[config.mk]
export PLATFORM = asap7
export DESIGN_NAME = clock_mode_sequencer
export DESIGN_NICKNAME = d
export VERILOG_FILES = /design/src/rtl/clock_mode_sequencer.sv
export SDC_FILE = /design/constraint.sdc
export NUM_CORES = 1
export LEC_CHECK = 0
export BUFFER_PORTS_ARGS = -buffer_cell BUFx4_ASAP7_75t_R
export CAP_MARGIN = 20
export CELL_PAD_IN_SITES_DETAIL_PLACEMENT = 1
export CELL_PAD_IN_SITES_GLOBAL_PLACEMENT = 1
export CORE_MARGIN = 1
export CORE_UTILIZATION = 40
export CORNER = BC
export CTS_CLUSTER_SIZE = 30
export DETAILED_ROUTE_END_ITERATION = 6
export GPL_TIMING_DRIVEN = 1
export PLACE_DENSITY = 0.8
export SLEW_MARGIN = 20
export SYNTH_ARGS = -nofsm -noshare
export SYNTH_HDL_FRONTEND = slang
export SYNTH_SLANG_ARGS = --single-unit
[constraint.sdc]
# times in ps, capacitances in fF
create_clock -name clock -period 570 [get_ports clock]
set_clock_uncertainty 10 [all_clocks]
set_input_delay 0 -clock clock [delete_from_list [all_inputs] [get_ports clock]]
set_output_delay 0 -clock clock [all_outputs]
set_load 0.5 [all_outputs]
[src/rtl/clock_mode_sequencer.sv]
// clock_mode_sequencer
//
// Purpose:
//   Walks a group of clock output nodes through a clock-mode change. On an
//   accepted request it stops every function clock, pulses the reset clocks
//   of the selected nodes for RESET_CYCLES once they are all running, stops
//   the reset clocks again, and then restarts the selected function clocks
//   one at a time in ascending node order with at least STAGGER_CYCLES
//   between a node reporting ready and the next node being enabled. A single
//   mode_entered pulse marks completion.
//
// Ports:
//   clock, reset              single clock, synchronous active-high reset
//   next_mode/next_mode_ready request handshake (ready only while idle)
//   mode_reset_mask           nodes that receive a reset-clock pulse
//   mode_func_mask            nodes whose function clock runs in the new mode
//   mode_entered              one-cycle completion pulse
//   enable_reset_clock        per-node reset-clock enable
//   enable_function_clock     per-node function-clock enable
//   clock_ready_for_reset     per-node reset clock running
//   clock_silent_for_reset    per-node reset clock stopped
//   clock_ready               per-node function clock running
//   clock_silent              per-node function clock stopped
//   busy                      sequence in progress
//   timeout_error             sticky watchdog flag
//
// Configuration:
//   CLOCK_SEQ_TIMEOUT_EN  when defined, each waiting state is bounded by
//                         TIMEOUT_CYCLES; on expiry the sequence is abandoned
//                         with all enables low and timeout_error set. When
//                         undefined, waits are unbounded and timeout_error
//                         is tied low.
//
// All outputs come straight from flops loaded with next-state values, so they
// line up with the state register.

module clock_mode_sequencer #(
  parameter int N_CLOCKS       = 4,
  parameter int RESET_CYCLES   = 8,
  parameter int STAGGER_CYCLES = 2,
  parameter int TIMEOUT_CYCLES = 1024
) (
  input  logic                clock,
  input  logic                reset,
  input  logic                next_mode,
  output logic                next_mode_ready,
  input  logic [N_CLOCKS-1:0] mode_reset_mask,
  input  logic [N_CLOCKS-1:0] mode_func_mask,
  output logic                mode_entered,
  output logic [N_CLOCKS-1:0] enable_reset_clock,
  output logic [N_CLOCKS-1:0] enable_function_clock,
  input  logic [N_CLOCKS-1:0] clock_ready_for_reset,
  input  logic [N_CLOCKS-1:0] clock_silent_for_reset,
  input  logic [N_CLOCKS-1:0] clock_ready,
  input  logic [N_CLOCKS-1:0] clock_silent,
  output logic                busy,
  output logic                timeout_error
);

  localparam int MAX_CNT = (RESET_CYCLES > STAGGER_CYCLES) ? RESET_CYCLES : STAGGER_CYCLES;
  localparam int CNT_W   = $clog2(MAX_CNT + 1);
  localparam int IDX_W   = (N_CLOCKS > 1) ? $clog2(N_CLOCKS) : 1;
  localparam logic [IDX_W-1:0] LAST_IDX = IDX_W'(N_CLOCKS - 1);

  // FUNC_ON is split into scan / wait-for-ready / stagger-gap sub-states.
  typedef enum logic [3:0] {
    S_IDLE,
    S_STOP_FUNC,
    S_RESET_ON,
    S_HOLD,
    S_RESET_OFF,
    S_FUNC_SCAN,
    S_FUNC_WAIT,
    S_FUNC_GAP,
    S_DONE
  } state_t;

  state_t              state_reg, state_next;
  logic [N_CLOCKS-1:0] rmask_reg, rmask_next;
  logic [N_CLOCKS-1:0] fmask_reg, fmask_next;
  logic [CNT_W-1:0]    cnt_reg, cnt_next;
  logic [IDX_W-1:0]    idx_reg, idx_next;
  logic [N_CLOCKS-1:0] erc_reg, erc_next;
  logic [N_CLOCKS-1:0] efc_reg, efc_next;
  logic                entered_reg, busy_reg, ready_reg;
  logic                accept;
  logic                step_idx;

  assign accept = next_mode && (state_reg == S_IDLE);

`ifdef CLOCK_SEQ_TIMEOUT_EN
  localparam int WD_W = $clog2(TIMEOUT_CYCLES + 1);

  logic [WD_W-1:0] wd_reg, wd_next;
  logic            waiting;
  logic            wd_expired;
  logic            timeout_hit;
  logic            terr_reg;

  // Only states that depend on node status can stall indefinitely.
  assign waiting    = state_reg inside {S_STOP_FUNC, S_RESET_ON, S_RESET_OFF, S_FUNC_WAIT};
  assign wd_expired = waiting && (wd_reg == '0);
`else
  logic unused_timeout_cfg;
  assign unused_timeout_cfg = (TIMEOUT_CYCLES == 0);
`endif

  always_comb begin
    state_next = state_reg;
    rmask_next = rmask_reg;
    fmask_next = fmask_reg;
    cnt_next   = cnt_reg;
    idx_next   = idx_reg;
    erc_next   = erc_reg;
    efc_next   = efc_reg;
    step_idx   = 1'b0;
`ifdef CLOCK_SEQ_TIMEOUT_EN
    timeout_hit = 1'b0;
`endif

    case (state_reg)
      S_IDLE: begin
        if (accept) begin
          rmask_next = mode_reset_mask;
          fmask_next = mode_func_mask;
          efc_next   = '0;
          erc_next   = '0;
          state_next = S_STOP_FUNC;
        end
      end
      S_STOP_FUNC: begin
        if (&clock_silent) begin
          if (rmask_reg != '0) begin
            erc_next   = rmask_reg;
            state_next = S_RESET_ON;
          end else begin
            idx_next   = '0;
            state_next = S_FUNC_SCAN;
          end
        end
      end
      S_RESET_ON: begin
        if ((clock_ready_for_reset & rmask_reg) == rmask_reg) begin
          cnt_next   = CNT_W'(RESET_CYCLES - 1);
          state_next = S_HOLD;
        end
      end
      S_HOLD: begin
        if (cnt_reg == '0) begin
          erc_next   = '0;
          state_next = S_RESET_OFF;
        end else begin
          cnt_next = cnt_reg - CNT_W'(1);
        end
      end
      S_RESET_OFF: begin
        if (&clock_silent_for_reset) begin
          idx_next   = '0;
          state_next = S_FUNC_SCAN;
        end
      end
      S_FUNC_SCAN: begin
        // Unselected nodes are skipped one per cycle.
        if (fmask_reg[idx_reg]) begin
          efc_next[idx_reg] = 1'b1;
          state_next        = S_FUNC_WAIT;
        end else begin
          step_idx = 1'b1;
        end
      end
      S_FUNC_WAIT: begin
        if (clock_ready[idx_reg]) begin
          if (STAGGER_CYCLES > 0) begin
            cnt_next   = CNT_W'(STAGGER_CYCLES - 1);
            state_next = S_FUNC_GAP;
          end else begin
            step_idx = 1'b1;
          end
        end
      end
      S_FUNC_GAP: begin
        if (cnt_reg == '0) begin
          step_idx = 1'b1;
        end else begin
          cnt_next = cnt_reg - CNT_W'(1);
        end
      end
      S_DONE: begin
        state_next = S_IDLE;
      end
      default: begin
        state_next = S_IDLE;
      end
    endcase

    // Advance to the next node, or finish after the last one.
    if (step_idx) begin
      if (idx_reg == LAST_IDX) begin
        state_next = S_DONE;
      end else begin
        idx_next   = idx_reg + IDX_W'(1);
        state_next = S_FUNC_SCAN;
      end
    end

`ifdef CLOCK_SEQ_TIMEOUT_EN
    // Expiry only counts while the wait condition is still unmet.
    if (wd_expired && (state_next == state_reg)) begin
      timeout_hit = 1'b1;
      erc_next    = '0;
      efc_next    = '0;
      state_next  = S_IDLE;
    end
`endif
  end

  always_ff @(posedge clock) begin
    if (reset) begin
      state_reg   <= S_IDLE;
      rmask_reg   <= '0;
      fmask_reg   <= '0;
      cnt_reg     <= '0;
      idx_reg     <= '0;
      erc_reg     <= '0;
      efc_reg     <= '0;
      entered_reg <= 1'b0;
      busy_reg    <= 1'b0;
      ready_reg   <= 1'b1;
    end else begin
      state_reg   <= state_next;
      rmask_reg   <= rmask_next;
      fmask_reg   <= fmask_next;
      cnt_reg     <= cnt_next;
      idx_reg     <= idx_next;
      erc_reg     <= erc_next;
      efc_reg     <= efc_next;
      entered_reg <= (state_next == S_DONE);
      busy_reg    <= (state_next != S_IDLE);
      ready_reg   <= (state_next == S_IDLE);
    end
  end

`ifdef CLOCK_SEQ_TIMEOUT_EN
  // Down-counter reloaded on every state change; stops at zero.
  always_comb begin
    wd_next = wd_reg;
    if (state_next != state_reg) begin
      wd_next = WD_W'(TIMEOUT_CYCLES - 1);
    end else if (wd_reg != '0) begin
      wd_next = wd_reg - WD_W'(1);
    end
  end

  always_ff @(posedge clock) begin
    if (reset) begin
      wd_reg   <= '0;
      terr_reg <= 1'b0;
    end else begin
      wd_reg <= wd_next;
      if (timeout_hit) begin
        terr_reg <= 1'b1;
      end else if (accept) begin
        terr_reg <= 1'b0;
      end
    end
  end

  assign timeout_error = terr_reg;
`else
  assign timeout_error = 1'b0;
`endif

  assign next_mode_ready       = ready_reg;
  assign mode_entered          = entered_reg;
  assign enable_reset_clock    = erc_reg;
  assign enable_function_clock = efc_reg;
  assign busy                  = busy_reg;

endmodule
Word level (Yosys, flattened, before mapping)
Cells that the tools add are included.

word-level totals
  output and inout bits = 12
  input port bits = 27
  word-level logic and storage cells = 88
  bits in registers = 29

cells by class
  add/subtract/negate cells = 2
  multiplexer cells = 37
  equality and inequality tests = 18
  bitwise operators = 2
  reductions and logical operators = 17
  magnitude comparators = 2

operators by type and width
  operator               count
  $mux W4                17
  $pmux W4 S8            1
  $pmux W4 S3            2
  $eq A4 B3 Y1 const B   4
  $ne A2 B2 Y1 const B   8
  $logic_not A4 Y1       3
  $reduce_and A4 Y1      3
  $mux W2                5
  $eq A4 B2 Y1 const B   2
  $pmux W4 S2            1
  $reduce_bool A4 Y1     2
  $reduce_bool A3 Y1     2
  $mux W1                5
  $reduce_and A5 Y1      1
  $and A4 B4 Y4          1
  $bmux W1 S2            2
  $eq A4 B1 Y1 const B   1
  $eq A4 B4 Y1           1
  $eq A4 B4 Y1 const B   1
  $or A4 B4 Y4           1
  $pmux W2 S2            1
  $sub A4 B1 Y4 const B  1
  $lt A2 B3 Y1 const B   1
  $mux W3                1
  other kinds (10)       11

Depth between registers and ports, before layout
Gate-level depths: netlist (run 1).

  word-level depth = 7
  gate-level depth with buffers = 7
  depth with buffers taken out = 5

Worst setup path after synthesis (run 1)
OpenSTA, ideal clock, no wires.

  kind = reg-to-reg
  start = register idx_reg[1]
  end = register busy_reg, in the netlist busy
  data arrival time = 186.5 ps
  path buffers = 1
  setup slack = 364.4 ps
  required time = 550.9 ps
  setup time = 9.1 ps
  clock period less this slack = 205.6 ps
  stages on the path, launching flop included = 7
  cell sequence = DFFHQNx1 > INVx2 > OA211x2 > OR3x2 > OA211x2 > BUFx6f > AO221x2

between the ends
  cells in the longest elaborated chain, start to end = 6
  elaborated cells on any way between the ends = 13
  those cells by class = eq/ne: 1; mux: 11; reduce/logical: 1

RTL lines
  element                                            line      source
  from (decl)                                        82        logic [IDX_W-1:0] idx_reg, idx_next;
  from (signal assigned)                             234       idx_reg <= idx_next;
  $bmux W1 S2 (on tied branches)                     172, 164
  $mux W1 (on tied branches)                         172, 164
  $mux W4 (tied with other cells)                    172       if (clock_ready[idx_reg]) begin
  $pmux W4 S8 / $pmux W1 S2 (equally long branches)  121       case (state_reg)
  $mux W4 *                                          197       if (step_idx) begin
  $reduce_bool A4 Y1 *                               238       busy_reg <= (state_next != S_IDLE);
  to (signal assigned)                               238
  to (decl)                                          85        logic entered_reg, busy_reg, ready_reg;

Every way passes the cells marked *; elsewhere a longest branch is shown, timed or not. The select of a mux whose other input is x is not followed.
A chain may end at the register's enable or synchronous reset.

Worst setup path in the final report (run 1)
  start = register state_reg[1]
  end = register busy_reg, in the netlist busy

between the ends
  cells in the longest elaborated chain, start to end = 6
  elaborated cells on any way between the ends = 20
  those cells by class = eq/ne: 7; mux: 10; reduce/logical: 3

RTL lines
  element                 line     source
  from (decl)             78       state_t state_reg, state_next;
  from (signal assigned)  230      state_reg <= state_next;
  $logic_not A4 Y1        89, 121
  $logic_and A1 B1 Y1     89       assign accept = next_mode && (state_reg == S_IDLE);
  $mux W4                 123      if (accept) begin
  $pmux W4 S8             121
  $mux W4 *               197
  $reduce_bool A4 Y1 *    238

Every way passes the cells marked *; elsewhere a longest branch is shown, timed or not.

==> results of run 1 <==
-- worst paths after layout --
path                                      endpoint  depth (start not counted)
max                                busy$_SDFF_PP0_                          5
max reg2reg                        busy$_SDFF_PP0_                          5
min                      fmask_reg[1]$_SDFFE_PP0P_                          4
min reg2reg  enable_function_clock[3]$_SDFFE_PP0P_                          2
-- layout make-up --
cell class,instances,area [um2]
sequential,28,8.165
inverter,26,1.166
fill,434,28.11
timing repair buffer,59,5.380
multi-input combinational,129,14.07
tap,56,1.633
clock buffer,3,0.2187
tie,1,0.04374
-- Yosys cell counts (all sizes together), types with 2 or more instances --
master and count:
OA211 18, OR2 5, DFFHQN 28, OA21 10
AOI21 4, AND4 9, NAND2 19, INV 26
OAI21 5, OA22 2, NOR3 2, AOI221 4
AO32 5, AND5 2, AND3 4, AO21 3
OR4 4, OR3 9, AND2 9, NAND3 2
BUF 11, NOR2 8
-- metal layers --
| layer | wire length [um] | track usage | part of all wire | up-vias |
|---|---|---|---|---|
| M1 | - | - | - | 796 |
| M2 | 233 | 0.1691 | 0.44 | 1066 |
| M3 | 245 | 0.1313 | 0.46 | 97 |
| M4 | 39 | 0.01789 | 0.073 | 16 |
| M5 | 16 | 0.02212 | 0.030 | 0 |
| M6 | 0 | 0 | 0 | 0 |
| M7 | 0 | 0 | 0 | - |
-- power by group --
part / total [uW] / internal, uW / switching [uW]
logic: 38.0 / 21.7 / 16.3
clock network: 29.5 / 7.28 / 22.2
registers: 82.9 / 78.7 / 4.22
total: 150 / 108 / 42.7
-- critical path: stages (launching register included) --
cell and delay [ps]:
DFFHQNx1 74, INVx1 20, OR4x1 29, OR3x2 32, OA211x2 33, AO221x2 26
-- kinds of logic (layout without fill, tap and decap cells) --
kind of cell | count (synthesis) | in the layout | synth area share
simple gates | 73 | 73 | 0.2837
compound gates | 55 | 55 | 0.2849
xor+xnor | 1 | 1 | 0.006555
buf+inv | 37 | 88 | 0.08939
flops | 28 | 28 | 0.3337
other cells | 1 | 1 | 0.001788
-- per-stage QoR --
step / std cells / hold slack [ps] / util
finish: 302 / 2.563 / 0.5218
global route: 302 / 1.959 / 0.5218
CTS: 302 / 2.683 / 0.5218
detailed placement: 277 / 9.853 / 0.4908
global placement: 277 / 9.672 / 0.4908
floorplan: 195 / 1.076 / -
-- cells in the final DEF, fill, tap and decap left out, types with 5 or more instances in the layout --
master and instances:
NAND2x1 19, NOR2x1 8, AND2x2 9, AO32x1 5
AND4x1 9, OR3x1 8, OAI21x1 5, OR2x2 5
OA211x2 18, INVx1 24, OA21x2 10, BUFx2 25
BUFx4 37, DFFHQNx1 28
==> qor.csv, run 1 <==
metric,value,unit
DRT antenna net count,0,
min-delay src,mode_func_mask[1],
Ant. Diodes,0,
r2r setup slk,346,ps
clk slew on worst S/H paths,35,ps
clk sink count,28,
Final setup viols,0,
first-pass GRT wire length,886,um
Critical Path AT,255,ps
PostCTS Resize Cnt,0,
DRT Wirelength,534,um
drt drc,0,
fmax,4464,MHz
"Seq/Total Area, Yosys",0.3337,
DR vias,1975,
First-pass DRT Iterations,3,
Hold WC Path Type,in -> reg,
area post-placement,28.85,um2
chip height,9.820,um
H-Tree Depth,1,
setup ws final,346.0,ps
Async SR Flop Fraction,0,
total setup buffers inserted after CTS,0,
status,finished clean,
VDD IR-drop max,1.088,mV
DR vias/cell,6.540,
Ports,39,
post-synthesis cell type count,33,
Syn Nets,222,
Yosys top cell by area,DFFHQNx1,
Initial Util,0.4162,
Worst Tran Pin Value,87.59,ps
Mapped Avg Cell Area,0.1255,um2
Yosys top cell area share,0.3337,
Slew headroom,0.7263,
setup TNS,0,ps
crit path max fanout,13,
CP endpoint kind,register,
global-route usage over all layers,0.07000,
CP Launch Type,register,
Max Root-Sink Buffers,2,
area grow syn2layout,25.39,%
worst setup path class,reg -> reg,
fin crit period,224.0,ps
largest net degree at the start of global routing,18,
gpl congestion,0.5141,
Worst Path Required,601,ps
unrepaired setup endpoints after global routing,false,
Routed wire per std cell,1.768,um
Final Cell Area,30.68,um2
Tot Pwr,150.4,uW
vias in the first global route,1863,
final hold vios,0,
Power Density,4903,nW/um2
hpwl dp,397.3,um
ys flop type,DFFHQNx1,
Final Max Tran Viols,0,
proportion of layout cells with a drive suffix above 1,0.4634,
I/O Buffers,37,
cts hold-fix bufs,22,
Place WS,344.7,ps
Num CTS Buffers,3,
Final period util,0.3930,
chip width,9.820,um
Root Driver,BUFx2,
Worst Setup SP,state_reg[1]$_SDFF_PP0_,
Mapped Cells,195,
number of max-cap violations,0,
Detailed Route Iter0 Violations,48,
CTS tree,built,
fin nets,275,
synth top area cells,"DFFHQNx1 (33%), OA211x2 (8.6%), NAND2x1 (6.8%), INVx1 (4.3%), OA21x2 (4.2%)",
"flops & latches, synth",28,
Worst-Skew Late Latency,39,ps
total grt overflow,0,
RR Startpoint,state_reg[1]$_SDFF_PP0_,
LEAKAGE,0.01930,uW
core box area,58.79,um2
synth warn,1,
Post-Syn Area,24.47,um2
DIE AREA,96.43,um2
FP Rows,28,
Power figures use the tool's default switching activity.
==> run 2: changes to the inputs <==
CORE_UTILIZATION = 39   (was 40)
PLACE_DENSITY = 0.81   (was 0.8)
clock period = 190 ps   (was 570 ps; I/O delays follow)
==> run 2 against run 1 <==
- routed wire length increased by 6.0%
- sequential cell count unchanged
- clock-buffer cell count increased by 1
- core utilization increased by 4.1 points
- largest power group unchanged
- cell count increased by 13%
- register-to-register slack got worse by 350 ps
- critical path depth unchanged
- critical endpoint unchanged
- total power increased to 3.2 times the previous value
- the flow now finishes with violations (setup timing)
- first-iteration DRC count decreased by 17%
- combinational power increased to 3.7 times the previous value
- clock power increased to 3.6 times the previous value
==> qor.csv, run 2 (synthesis gave the netlist of run 1 again) <==
metric,value,unit,change
Initial Util,0.3963,,was 0.4162
First-pass DRT Iterations,3,,unchanged
Worst-Skew Late Latency,40,ps,was 39 ps
worst setup path class,reg -> reg,,unchanged
Final Max Tran Viols,0,,unchanged
Place WS,-7.308,ps,was 344.7 ps
DR vias,2142,,was 1975
total grt overflow,0,,unchanged
DRT Wirelength,566,um,was 534 um
core box area,61.73,um2,was 58.79 um2
Critical Path AT,225,ps,was 255 ps
placed insts,310,,was 277
M4 routed WL,50,um,was 39 um
post-layout util,0.5631,,was 0.5218
Final setup viols,5,,was 0
cell-internal power,352.3,uW,was 107.7 uW
number of max-cap violations,0,,unchanged
final hold vios,0,,unchanged
"most common cell after layout, fill and taps aside",BUFx4,,unchanged
critical path's largest stage delay,57,ps,was 74 ps
fillers,470,,was 434
Hold WC Path Type,in -> reg,,unchanged
area post-placement,31.99,um2,was 28.85 um2
CTS tree,built,,unchanged
Final period util,1.015,,was 0.3930
hpwl dp,439.3,um,was 397.3 um
CP Launch Type,register,,unchanged
Power Density,14060,nW/um2,was 4903 nW/um2
vias in the first global route,2052,,was 1863
chip width,9.920,um,was 9.820 um
proportion of layout cells with a drive suffix above 1,0.5603,,was 0.4634
LEAKAGE,0.02541,uW,was 0.01930 uW
chip height,9.920,um,was 9.820 um
Root Driver,BUFx2,,unchanged
Detailed Route Iter0 Violations,40,,was 48
Sw Ratio,0.2793,,was 0.2837
wire length on M2,225,um,was 233 um
I/O Buffers,37,,unchanged
Num CTS Buffers,3,,unchanged
Ant. Diodes,0,,unchanged
DIE AREA,98.41,um2,was 96.43 um2
fin nets,310,,was 275
Seq pwr share,0.498,,was 0.551
drt drc,0,,unchanged
Slew headroom,0.8866,,was 0.7263
DRT antenna net count,0,,unchanged
H-Tree Depth,1,,unchanged
Clock Power Share,0.214,,was 0.196
CP endpoint kind,register,,unchanged
WL M3,275,um,was 245 um
FP Rows,29,,was 28
gpl congestion,0.5230,,was 0.5141
worst hold slack,0.9428,ps,was 2.563 ps
unrepaired setup endpoints after global routing,true,,was false
Psw,136.5,uW,was 42.67 uW
largest net degree at the start of global routing,17,,was 18
first-pass GRT wire length,915,um,was 886 um
Ports,39,,unchanged
status,finished with violations,,was finished clean
fmax,5187,MHz,was 4464 MHz
clk sink count,28,,unchanged
crit path max fanout,5,,was 13
Min-Delay Path Depth,4,,unchanged
clk slew on worst S/H paths,36,ps,was 35 ps
fin crit period,192.8,ps,was 224.0 ps
DR vias/cell,6.300,,was 6.540
Max Root-Sink Buffers,2,,unchanged
critical-path cell list,BUFx3 -> OR4x1 -> OR3x2 -> OA211x2 -> AO221x2,,was INVx1 -> OR4x1 -> OR3x2 -> OA211x2 -> AO221x2
global-route usage over all layers,0.07111,,was 0.07000
area grow syn2layout,42.08,%,was 25.39%
slowest cell on the critical path,DFFHQNx2,,was DFFHQNx1
Routed wire per std cell,1.665,um,was 1.768 um
setup ws final,-2.782,ps,was 346.0 ps
VDD IR-drop max,3.335,mV,was 1.088 mV
Gate power share,0.288,,was 0.253
Worst Tran Pin Value,36.27,ps,was 87.59 ps
Worst Path Required,222,ps,was 601 ps
most frequent cells in the layout,"BUFx4 (37), BUFx3 (26), BUFx2 (25)",,"was BUFx4 (37), DFFHQNx1 (28), BUFx2 (25)"
failing checks,setup timing,,
Worst R2R Path Depth,5,,unchanged
"non-filler cells, final",340,,was 302
Final Cell Area,34.76,um2,was 30.68 um2
-- run 2: critical path: cells and delay by family, from the launching register on --
kind | cells | cell delay, ps
flops | 1 | 57
buf+inv | 1 | 19
compound gates | 2 | 56
simple gates | 2 | 52
-- run 2: path summary, 6_finish.rpt --
check	start	end	slack, ps
hold reg to reg	enable_function_clock[0]$_SDFFE_PP0P_	enable_function_clock[0]$_SDFFE_PP0P_	38
setup reg to reg	state_reg[0]$_SDFF_PP0_	busy$_SDFF_PP0_	-3
setup / recovery	state_reg[0]$_SDFF_PP0_	busy$_SDFF_PP0_	-3
hold / removal	mode_reset_mask[2]	rmask_reg[2]$_SDFFE_PP0P_	0.9
-- run 2: through the flow --
stage                     setup TNS [ps]  total power (uW)
after floorplan                   -23.58             329.5
after global placement            -9.495             377.8
after detailed placement          -28.03             378.7
after CTS                        -0.6573             487.6
after global routing              -51.41             500.8
final                             -4.864             488.8
-- run 2: power by group through the flow --
stage / combinational, uW / clock (uW) / sequential (uW)
2_1_floorplan: 77.1 / 0 / 252
3_3_place_gp: 126 / 0 / 251
3_5_place_dp: 127 / 0 / 252
4_1_cts: 138 / 106 / 244
5_1_grt: 147 / 109 / 244
6_report: 141 / 105 / 244
-- run 2: metal layers --
metal,part of all wire,vias up,GRT usage
M1,-,867,-
M6,0,0,0
M3,0.49,102,0.1479
M7,0,-,0
M5,0.027,0,0.01941
M2,0.40,1151,0.1551
M4,0.088,22,0.02109
-- run 2: area by class of cell --
type | instances | area (um2) | share of cell area
clock buffer | 4 | 0.3353 | 0.009648
inverter | 26 | 1.181 | 0.03398
multi-input combinational | 129 | 14.30 | 0.4115
sequential | 28 | 8.238 | 0.2370
tap | 58 | 1.691 | 0.04866
tie | 1 | 0.04374 | 0.001258
timing repair buffer | 94 | 8.967 | 0.2580
-- run 2: repair_timing --
| action | in CTS | in global routing |
|---|---|---|
| pin swaps | 1 | 0 |
| resized for setup | 6 | 4 |
| cloned | 0 | 0 |
| setup buffers | 2 | 2 |
| hold buffers | 22 | 0 |
| endpoints found under the setup margin | 12 | 14 |
| endpoints found under the hold margin | 18 | 0 |
